File: config.mk
export PLATFORM = ihp-sg13g2
export DESIGN_NAME = prog_loader
export DESIGN_NICKNAME = d
export VERILOG_FILES = /design/src/rtl/prog_loader.sv
export SDC_FILE = /design/constraint.sdc
export NUM_CORES = 1
export LEC_CHECK = 0
export ABC_AREA = 1
export BUFFER_PORTS_ARGS = -buffer_cell sg13g2_buf_2
export CORE_AREA = 35 35 168 171
export DETAILED_ROUTE_END_ITERATION = 12
export DIE_AREA = 0 0 203 206
export PLACE_DENSITY = 0.54
export SYNTH_ARGS = -nofsm -noshare
export SYNTH_HDL_FRONTEND = slang
export SYNTH_SLANG_ARGS = --single-unit
File: constraint.sdc
create_clock -name clk -period 2.5 [get_ports clk]
set_input_delay 0.25 -clock clk [delete_from_list [all_inputs] [get_ports clk]]
set_output_delay 0.25 -clock clk [all_outputs]
set_load 0.01 [all_outputs]
File: src/rtl/prog_loader.sv
// Boot-time program loader: receives a length/payload/checksum byte frame and writes
// the payload into instruction memory while holding the processor in reset.
module prog_loader #(
    parameter int unsigned TIMEOUT = 255
) (
    input  logic       clk,
    input  logic       reset,
    input  logic       start,
    input  logic       in_valid,
    input  logic [7:0] in_data,
    output logic       in_ready,
    output logic       imem_we,
    output logic [7:0] imem_addr,
    output logic [7:0] imem_wdata,
    output logic       cpu_hold,
    output logic       done,
    output logic       err
);

    localparam int unsigned StallW = (TIMEOUT < 2) ? 1 : $clog2(TIMEOUT + 1);
    localparam logic [StallW-1:0] StallLast = (TIMEOUT == 0) ? '0 : StallW'(TIMEOUT - 1);

    typedef enum logic [2:0] {
        StIdle,
        StLen,
        StData,
        StCsum,
        StDone,
        StErr
    } state_e;

    state_e            state_q, state_d;
    logic [7:0]        len_q, len_d;
    logic [7:0]        addr_q, addr_d;
    logic [7:0]        sum_q, sum_d;
    logic [StallW-1:0] stall_q, stall_d;
    logic              we_q, we_d;
    logic [7:0]        waddr_q, waddr_d;
    logic [7:0]        wdata_q, wdata_d;
    logic              hold_q, hold_d;
    logic              done_q, done_d;
    logic              err_q, err_d;

    logic       active;
    logic       accept;
    logic [7:0] last_addr;

    assign active    = (state_q == StLen) || (state_q == StData) || (state_q == StCsum);
    assign accept    = active && in_valid;
    // Length 0 wraps to 255 here, which is exactly the last address of a 256-byte frame.
    assign last_addr = len_q - 8'd1;

    always_comb begin
        state_d = state_q;
        len_d   = len_q;
        addr_d  = addr_q;
        sum_d   = sum_q;
        stall_d = stall_q;
        we_d    = 1'b0;
        waddr_d = waddr_q;
        wdata_d = wdata_q;
        hold_d  = hold_q;
        done_d  = done_q;
        err_d   = err_q;

        unique case (state_q)
            StIdle, StDone, StErr: begin
                if (start) begin
                    state_d = StLen;
                    done_d  = 1'b0;
                    err_d   = 1'b0;
                    hold_d  = 1'b1;
                    stall_d = '0;
                end
            end
            StLen: begin
                if (accept) begin
                    len_d   = in_data;
                    addr_d  = 8'd0;
                    sum_d   = 8'd0;
                    state_d = StData;
                end
            end
            StData: begin
                if (accept) begin
                    we_d    = 1'b1;
                    waddr_d = addr_q;
                    wdata_d = in_data;
                    addr_d  = addr_q + 8'd1;
                    sum_d   = sum_q + in_data;
                    if (addr_q == last_addr) begin
                        state_d = StCsum;
                    end
                end
            end
            StCsum: begin
                if (accept) begin
                    if (in_data == sum_q) begin
                        state_d = StDone;
                        done_d  = 1'b1;
                        hold_d  = 1'b0;
                    end else begin
                        state_d = StErr;
                        err_d   = 1'b1;
                    end
                end
            end
            default: state_d = StIdle;
        endcase

        // Idle-cycle watchdog; the TIMEOUT-th consecutive idle cycle aborts the frame.
        if (active) begin
            if (accept) begin
                stall_d = '0;
            end else if (stall_q >= StallLast) begin
                state_d = StErr;
                err_d   = 1'b1;
                stall_d = '0;
            end else begin
                stall_d = stall_q + StallW'(1);
            end
        end
    end

    always_ff @(posedge clk) begin
        if (reset) begin
            state_q <= StIdle;
            len_q   <= 8'd0;
            addr_q  <= 8'd0;
            sum_q   <= 8'd0;
            stall_q <= '0;
            we_q    <= 1'b0;
            waddr_q <= 8'd0;
            wdata_q <= 8'd0;
            hold_q  <= 1'b0;
            done_q  <= 1'b0;
            err_q   <= 1'b0;
        end else begin
            state_q <= state_d;
            len_q   <= len_d;
            addr_q  <= addr_d;
            sum_q   <= sum_d;
            stall_q <= stall_d;
            we_q    <= we_d;
            waddr_q <= waddr_d;
            wdata_q <= wdata_d;
            hold_q  <= hold_d;
            done_q  <= done_d;
            err_q   <= err_d;
        end
    end

    assign in_ready   = active;
    assign imem_we    = we_q;
    assign imem_addr  = waddr_q;
    assign imem_wdata = wdata_q;
    assign cpu_hold   = hold_q;
    assign done       = done_q;
    assign err        = err_q;

endmodule

==> results of run 1 <==
through the flow:
stage | hold slack [ps] | util, % | cells | power [mW] | instance area, µm²
2_1_floorplan | 263 | - | 406 | 1.37 | 5580
3_3_place_gp | 274 | 33.5 | 441 | 1.42 | 5900
3_5_place_dp | 278 | 33.5 | 441 | 1.43 | 5900
4_1_cts | 178 | 34.3 | 451 | 1.75 | 6030
5_1_grt | 171 | 34.3 | 451 | 1.80 | 6030
6_report | 177 | 34.3 | 451 | 1.73 | 6030
synthesized netlist by cell type, drive strengths merged:
cell type and number:
a21oi 48, xnor2 7, a221oi 2, nor2 38
nand3 17, nor2b 3, o21ai 38, dfrbpq 55
buf 10, inv 52, nand2b 5, nor3 23
nand2 41, a21o 2, nand4 3, tiehi 1
xor2 7
flip-flops by register name, summed over array words and instances, names as in the netlist:
register	count
addr_q	8
imem_addr	8
imem_wdata	8
len_q	8
stall_q	8
sum_q	8
state_q	3
cpu_hold	1
done	1
err	1
imem_we	1
layer usage:
layer   global-route usage [%]  vias to the layer above  part of all wire (%)
Metal2                    8.20                     1047                    53
Metal3                    5.55                       23                    46
Metal1                       -                     1338                     -
Metal4                       0                        0                   1.2
Metal5                       0                        -                     0
kinds of logic (layout without fill, tap and decap cells):
logic type	Yosys count	in the layout	share of synthesized area, %
other cells	1	55	0.140
flops	55	55	51.9
buf+inv	62	107	6.95
simple gates	130	130	21.0
compound gates	90	90	16.1
xor+xnor	14	14	3.91
power groups by stage:
stage          Combinational [mW]  Sequential (mW)  Clock, mW
2_1_floorplan               0.107             1.26          0
3_3_place_gp                0.162             1.26          0
3_5_place_dp                0.163             1.26          0
4_1_cts                     0.164             1.24      0.344
5_1_grt                     0.187             1.24      0.372
6_report                    0.162             1.24      0.326
area by class of cell:
class                           count  area share [%]
Inverter                           52            4.78
Tie cell                           55            6.62
Timing Repair Buffer               45            6.38
Sequential cell                    55            44.7
Clock inverter                      1          0.0902
Multi-Input combinational cell    234            35.3
Clock buffer                        9            2.17
final timing paths:
| kind | end | slack, ps | cells after the start | from |
|---|---|---|---|---|
| setup / recovery | imem_wdata[2] | 930 | 9 | state_q[1] |
| hold reg to reg | imem_wdata[3] | 290 | 2 | imem_wdata[3] |
| hold / removal | state_q[0] | 180 | 2 | reset |
| setup reg to reg | imem_wdata[2] | 930 | 9 | state_q[1] |
critical path: stages, from the launching register on:
cell,delay (ps)
dfrbpq_1,220
inv_1,110
nor3_2,170
nand2_1,150
buf_1,180
inv_1,150
buf_1,160
buf_1,150
o21ai_1,80
a21oi_1,80
==> out/results.ini, run 1 <==
[route]
first_iter_violations = 95
via_per_inst = 5.34
num_vias = 2408
wl_metal4_um = 127
totalWireLength_mm = 10.3
drc = 0
ant_nets = 0
drt_pass1_iterations = 4
drt-metal2-wl_mm = 5.44
route.metal3.wl_mm = 4.71
wl_per_cell_um = 22.8

[layout]
antennaDiodeCount = 0
drive_gt1_share_pct = 12.2
seqCellArea_mm2 = 0.00269
layout_common_cells = 55 x dfrbpq_1, 55 x tiehi, 50 x inv_1
multi_input_area_mm2 = 0.00213
area_growth_pct = 16.2
nets = 464
fill_cells = 1207

[power]
p_comb_share_pct = 9.4
clockPowerShare_pct = 18.8
pwr-share-seq_pct = 71.8
swShare_pct = 18.1
peakVddDrop_mv = 3.77
power.switching_mw = 0.314
leakage_nw = 729
power_density_mw_per_mm2 = 287
power.internal_mw = 1.42

[clock_network]
cts_tree = built
clock_path_buffers = 2
post_cts_resized = 0
numCtsBuffers = 9
cts_sinks = 55
htree_num_levels = 3
root_buffer = buf_4
clk_pin_slew_worst_paths_ps = 50
clk_latency_ps = 240
ctsHoldBuffers = 0
post-cts-setup-buffers = 0

[critical_path]
crit_path_max_fanout = 8
critPathLaunchType = flop
critPathKind = flop to flop
crit_arrival_ps = 1680
cp.required_ps = 2610
end_kind = flop

[yosys]
synthDistinctLibCells = 22
seq_area_frac_synth_pct = 51.9
synth_cells = 352
synth_top_area_share_pct = 51.9
postSynthAreaPerCell_um2 = 14.8
mappedNetlistArea_mm2 = 0.00519
yosysWarnings = 1
yosysTopAreaCell = dfrbpq_1
synth_seq_cells = 55
synth_area_leaders = dfrbpq_1 52%, a21oi_1 8.4%, o21ai_1 6.6%

[outcome]
status = finished, final reports clean

[sta]
setup_viol = 0
period_share_pct = 62.7
rsz0062_at_grt = false
period_needed_ps = 1570
drv_fanout = 0
layout_setup_ws_ps = 933
finalSetupTns_ps = 0
tightest_slew_ps = 224
finClkSkew_ps = 6.15
relSlewSlack_pct = 91.1
max_freq_mhz = 638
maxSlewViolCount = 0
finalHoldViolCount = 0

[floorplanning]
io_pins = 33
core_area_mm2 = 0.0176
die-height_um = 206
die_width_um = 203
initial_core_util_pct = 29.5
dieArea_mm2 = 0.0418
rows = 35
tapCellCount = 0

[global_route]
gr-usage-all-layers_pct = 3.37
grt_overflow = 0
grt_pass1_vias = 2509
antenna_found_initial = 0
grt_pass1_wl_mm = 16.0
grt_start_max_net_pins = 9

[worst_hold_path]
holdCritPathClass = primary input to flop

[place]
dp_hpwl_mm = 8.45
io_buffers = 32
post-place-ws_ps = 911
place_congestion = 0.502

[job]
cap_violations = 0

Note: power is estimated with default switching activity, not from simulation.
==> run 2, diff against run 1 <==
--- a/config.mk
+++ b/config.mk
@@ -10,7 +10,7 @@
 export CORE_AREA = 35 35 168 171
 export DETAILED_ROUTE_END_ITERATION = 12
 export DIE_AREA = 0 0 203 206
-export PLACE_DENSITY = 0.54
+export PLACE_DENSITY = 0.56
 export SYNTH_ARGS = -nofsm -noshare
 export SYNTH_HDL_FRONTEND = slang
 export SYNTH_SLANG_ARGS = --single-unit
==> constraint.sdc (replaced) <==
create_clock -name clk -period 1.3 [get_ports clk]
set_input_delay 0.13 -clock clk [delete_from_list [all_inputs] [get_ports clk]]
set_output_delay 0.13 -clock clk [all_outputs]
set_load 0.01 [all_outputs]
==> out/results.ini, run 2 (same netlist as run 1, synthesis figures left out) <==
[critical_path]
path_buf_inv = 3  ; -2
crit_chain = inv_4, nor2_2, inv_2, nor2_2, inv_2, nor2_2, nor3_2, nor2_2, nand4_1, nor2b_2, nand2_2, nor2_2, nand2_2, o21ai_1, a21oi_1
critPathKind = flop to flop
crit_arrival_ps = 1500  ; -180 ps
cp_slowest_cell = dfrbpq_2
end_kind = flop
path_common_cell = nor2_2
crit_path_max_fanout = 3  ; -5
cp_slowest_stage_delay_ps = 210  ; about the same
cp.required_ps = 1430  ; -1180 ps
cp_top_family = simple AND/OR/NAND/NOR gates
critPathLaunchType = flop

[sta]
layout_setup_ws_ps = -71.5  ; -1000 ps
tightest_slew_ps = 201  ; -22.2 ps
max_freq_mhz = 729  ; +14%
relSlewSlack_pct = 92.0  ; +0.88 points
drv_fanout = 0  ; unchanged
rsz0062_at_grt = true
period_needed_ps = 1370  ; -195 ps
maxSlewViolCount = 0  ; unchanged
holdWs_ps = 61.7  ; -115 ps
finalHoldViolCount = 0  ; unchanged
finClkSkew_ps = 5.51  ; -0.637 ps
period_share_pct = 106  ; +43 points
finalSetupTns_ps = -256  ; -256 ps
setup_viol = 7  ; +7

[global_route]
antenna_found_initial = 0  ; unchanged
grt_start_max_net_pins = 9  ; unchanged
grt_pass1_vias = 2717  ; +8.3%
gr-usage-all-layers_pct = 3.56  ; +0.19 points
grt_pass1_wl_mm = 17.0  ; +6.2%
grt_overflow = 0  ; unchanged

[layout]
final_common_cell = buf_1
antennaDiodeCount = 0  ; unchanged
nets = 547  ; +18%
stdcell_area_mm2 = 0.00684  ; +13%
area_growth_pct = 31.7
fill_cells = 1170  ; -3.1%
layout_common_cells = 81 x buf_1, 55 x tiehi, 52 x dfrbpq_1
drive_gt1_share_pct = 20.2  ; +8.0 points
multi_input_area_mm2 = 0.00226  ; +6.2%
seqCellArea_mm2 = 0.00270  ; +0.20%

[route]
num_vias = 2794  ; +16%
route.metal3.wl_mm = 4.71  ; unchanged
wl_per_cell_um = 21.4  ; -6.0%
first_iter_violations = 191  ; +100%
ant_nets = 0  ; unchanged
drc = 0  ; unchanged
drt_pass1_iterations = 4  ; unchanged
via_per_inst = 5.23  ; -2.0%
drt-metal2-wl_mm = 6.19  ; +14%
highest_layer = Metal4
totalWireLength_mm = 11.4  ; +11%
wl_metal4_um = 527  ; +310%

[clock_network]
cts_sinks = 55  ; unchanged
clk_pin_slew_worst_paths_ps = 50  ; about the same
ctsHoldBuffers = 0  ; unchanged
root_buffer = buf_4
numCtsBuffers = 9  ; unchanged
clk_latency_ps = 240  ; about the same
htree_num_levels = 3  ; unchanged
cts_tree = built
clock_path_buffers = 2  ; unchanged

[job]
cap_violations = 0  ; unchanged

[floorplanning]
core_area_mm2 = 0.0176  ; unchanged
dieArea_mm2 = 0.0418  ; unchanged
initial_core_util_pct = 29.5  ; unchanged
die_width_um = 203  ; unchanged
rows = 35  ; unchanged
io_pins = 33  ; unchanged
tapCellCount = 0  ; unchanged
die-height_um = 206  ; unchanged

[outcome]
status = finished with violations
violations = negative setup slack

[power]
peakVddDrop_mv = 9.56  ; +150%
power_density_mw_per_mm2 = 502  ; +75%
power_mw = 3.43  ; +98%
leakage_nw = 688  ; -5.6%

[place]
post_dp_cell_area_mm2 = 0.00615  ; +4.4%
io_buffers = 32  ; unchanged
post-place-ws_ps = -81.0  ; -992 ps
place_congestion = 0.497  ; -0.82%
dp_hpwl_mm = 8.43  ; -0.27%

[worst_hold_path]
holdCritPathClass = primary input to flop

run 2: stage by stage:
stage | instances | util (%)
6_report | 534 | 38.9
5_1_grt | 534 | 38.9
4_1_cts | 525 | 37.7
3_5_place_dp | 473 | 35.0
3_3_place_gp | 473 | 35.0
2_1_floorplan | 406 | -
run 2: routing by layer:
| layer | vias up | global-route usage (%) |
|---|---|---|
| Metal3 | 66 | 5.43 |
| Metal5 | - | 0 |
| Metal2 | 1213 | 9.02 |
| Metal1 | 1515 | - |
| Metal4 | 0 | 0.209 |
run 2: where the power goes:
part           total, mW  internal (mW)  switching, mW
clock              0.627          0.258          0.369
combinational      0.414          0.166          0.247
sequential          2.39           2.37         0.0278
total               3.43           2.79          0.643
run 2: worst paths after layout:
check / startpoint / endpoint / slack (ps) / cells past startpoint
worst max-delay path: state_q[0] / addr_q[7] / -70 / 15
worst min-delay path: reset / stall_q[6] / 60 / 2
worst max register to register: state_q[0] / addr_q[7] / -70 / 15
worst min register to register: imem_wdata[3] / imem_wdata[3] / 290 / 2
run 2: cell type report:
cell class                 count  share of cell area (%)
sequential                    55                    39.5
clock buffer                   9                    1.91
multi-input combinational    234                    33.1
timing repair buffer         128                    15.1
tie                           55                    5.84
inverter                      52                    4.51
clock inverter                 1                  0.0796
run 2: repair_timing:
item	CTS	global route
cloned	0	0
gates resized for setup	8	44
setup buffers	42	25
setup endpoints to repair	11	29
pin swaps	2	21
run 2: worst register-to-register path, stage by stage (launching register included):
cell,delay (ps)
dfrbpq_2,210
inv_4,30
nor2_2,60
inv_2,60
nor2_2,60
inv_2,40
nor2_2,90
nor3_2,60
nor2_2,80
nand4_1,140
nor2b_2,90
nand2_2,60
nor2_2,70
nand2_2,70
o21ai_1,90
a21oi_1,40
==> run 3, diff against run 2 <==
--- a/config.mk
+++ b/config.mk
@@ -11,6 +11,7 @@
 export DETAILED_ROUTE_END_ITERATION = 12
 export DIE_AREA = 0 0 203 206
 export PLACE_DENSITY = 0.56
+export SLEW_MARGIN = 20
 export SYNTH_ARGS = -nofsm -noshare
 export SYNTH_HDL_FRONTEND = slang
 export SYNTH_SLANG_ARGS = --single-unit
==> constraint.sdc (replaced) <==
create_clock -name clk -period 1.15 [get_ports clk]
set_input_delay 0.115 -clock clk [delete_from_list [all_inputs] [get_ports clk]]
set_output_delay 0.115 -clock clk [all_outputs]
set_load 0.01 [all_outputs]
==> out/results.ini, run 3 (same netlist as run 1, synthesis figures left out) <==
[sta]
drv_fanout = 0  ; unchanged
finClkSkew_ps = 6.51  ; +0.996 ps
period_share_pct = 115  ; +9.8 points
rsz0062_at_grt = true
maxSlewViolCount = 0  ; unchanged
max_freq_mhz = 754  ; +3.4%
finalSetupTns_ps = -1690  ; -1440 ps
setup_viol = 25  ; +18
period_needed_ps = 1330  ; -45.5 ps
relSlewSlack_pct = 93.5  ; +1.6 points
layout_setup_ws_ps = -176  ; -104 ps
finalHoldViolCount = 0  ; unchanged
tightest_slew_ps = 162  ; -39.5 ps

[power]
power.internal_mw = 3.28  ; +18%
power_density_mw_per_mm2 = 551  ; +9.8%
swShare_pct = 19.2  ; +0.44 points
power_mw = 4.06  ; +18%
power.switching_mw = 0.778  ; +21%
p_comb_share_pct = 14.0  ; +2.0 points
peakVddDrop_mv = 6.30  ; -34%
leakage_nw = 668  ; -2.9%
pwr-share-seq_pct = 66.6  ; -3.1 points
clockPowerShare_pct = 19.4  ; +1.1 points

[critical_path]
cp_slowest_cell = dfrbpq_2
critPathLaunchType = flop
cp_slowest_stage_delay_ps = 200  ; about the same
crit_arrival_ps = 1460  ; -40 ps
r2r_cells = 14  ; -1
end_kind = flop
reg2reg_from = state_q[0]
crit_chain = buf_2, buf_8, o21ai_1, nor2_1, inv_1, nor2_2, nand4_1, nor2b_2, nand2_2, nor2_2, nand2_2, buf_1, inv_2, nor3_2
reg2reg_slack_ps = -180  ; -100 ps
cp.required_ps = 1280  ; -150 ps
r2r_end = addr_q[6]
crit_path_max_fanout = 3  ; unchanged
critPathKind = flop to flop

[layout]
antennaDiodeCount = 0  ; unchanged
area_growth_pct = 41.8
nets = 556  ; +1.6%
drive_gt1_share_pct = 28.3  ; +8.1 points
layout_common_cells = 76 x buf_1, 55 x tiehi, 50 x dfrbpq_1
final_common_cell = buf_1

[route]
totalWireLength_mm = 11.9  ; +3.8%
via_per_inst = 5.12  ; -2.2%
drt_pass1_iterations = 4  ; unchanged
route.metal3.wl_mm = 4.91  ; +4.2%
drc = 0  ; unchanged
num_vias = 2805  ; +0.39%
drt-metal2-wl_mm = 6.69  ; +8.1%
wl_per_cell_um = 21.7  ; +1.2%
ant_nets = 0  ; unchanged
wl_metal4_um = 263  ; -50%
first_iter_violations = 152  ; -20%

[clock_network]
cts_sinks = 55  ; unchanged
clk_latency_ps = 240  ; about the same
cts_tree = built
clk_pin_slew_worst_paths_ps = 60  ; about the same
numCtsBuffers = 9  ; unchanged
htree_num_levels = 3  ; unchanged
ctsHoldBuffers = 0  ; unchanged
root_buffer = buf_4
clock_path_buffers = 2  ; unchanged

[global_route]
grt_pass1_vias = 2856  ; +5.1%
grt.busiest_layer = Metal2
grt_start_max_net_pins = 9  ; unchanged
antenna_found_initial = 0  ; unchanged
metal4_usage_pct = 0  ; -0.21 points
use_metal2_pct = 9.54  ; +0.52 points
grt_pass1_wl_mm = 18.1  ; +6.7%
gr-usage-all-layers_pct = 3.75  ; +0.19 points
metal3_usage_pct = 5.85  ; +0.42 points
grt_overflow = 0  ; unchanged

[job]
cap_violations = 0  ; unchanged

[floorplanning]
initial_core_util_pct = 29.5  ; unchanged
rows = 35  ; unchanged
core_area_mm2 = 0.0176  ; unchanged
dieArea_mm2 = 0.0418  ; unchanged
io_pins = 33  ; unchanged
tapCellCount = 0  ; unchanged
die_width_um = 203  ; unchanged
die-height_um = 206  ; unchanged

[outcome]
violations = negative setup slack
status = finished with violations

[worst_hold_path]
hold_start = reset
holdCritPathClass = primary input to flop
holdPathStages = 2  ; unchanged
holdPathEnd = done

[place]
io_buffers = 32  ; unchanged
place_congestion = 0.496  ; -0.38%
dp_hpwl_mm = 9.17  ; +8.8%
post-place-ws_ps = -170  ; -88.8 ps

-- run 3: cell type report --
class | instances | area, µm²
timing repair buffer | 137 | 1400
multi-input combinational | 234 | 2370
clock buffer | 14 | 167
clock inverter | 1 | 5.44
tie | 55 | 399
sequential | 55 | 2700
inverter | 52 | 321
fill | 1143 | 10200
-- run 3: timing repair --
action                     CTS  global route
setup endpoints to repair   33            45
gates cloned                 0             0
resized for setup           35            72
pin swaps                   13            26
setup buffers               22            30
hold endpoints to repair     0             0
-- run 3: power by group through the flow --
stage / Sequential (mW) / Clock (mW) / Combinational (mW)
finish: 2.70 / 0.789 / 0.568
global route: 2.70 / 0.896 / 0.632
CTS: 2.70 / 0.827 / 0.457
detailed placement: 2.74 / 0 / 0.432
global placement: 2.74 / 0 / 0.425
floorplan: 2.74 / 0 / 0.233
-- run 3: through the flow --
step	cells	instance area [µm²]	hold WS [ps]	util [%]
global route	548	7360	70.8	41.8
global placement	508	6480	275	36.8
floorplan	406	5610	227	-
detailed placement	508	6480	280	36.8
CTS	542	6930	61.6	39.4
finish	548	7360	74.3	41.8
-- run 3: worst max-delay path, delay by kind of cell, from the launching register on --
| family | cells | cell delay (ps) |
|---|---|---|
| AOI/OAI and AO/OA | 1 | 70 |
| buffers and inverters | 5 | 310 |
| DFF | 1 | 200 |
| and+or+nand+nor | 8 | 640 |
-- run 3: worst max path at each step --
stage	slack, ps	endpoint	from
floorplan	-120	addr_q[7]	state_q[0]
global placement	-140	state_q[0]	state_q[0]
detailed placement	-170	state_q[0]	len_q[0]
CTS	-180	addr_q[7]	state_q[0]
global route	-330	addr_q[7]	state_q[0]
finish	-180	addr_q[6]	state_q[0]
-- run 3: layer usage --
metal | part of all wire (%) | up-vias
Metal1 | - | 1540
Metal5 | 0 | -
Metal2 | 56 | 1214
Metal4 | 2.2 | 0
Metal3 | 41 | 51
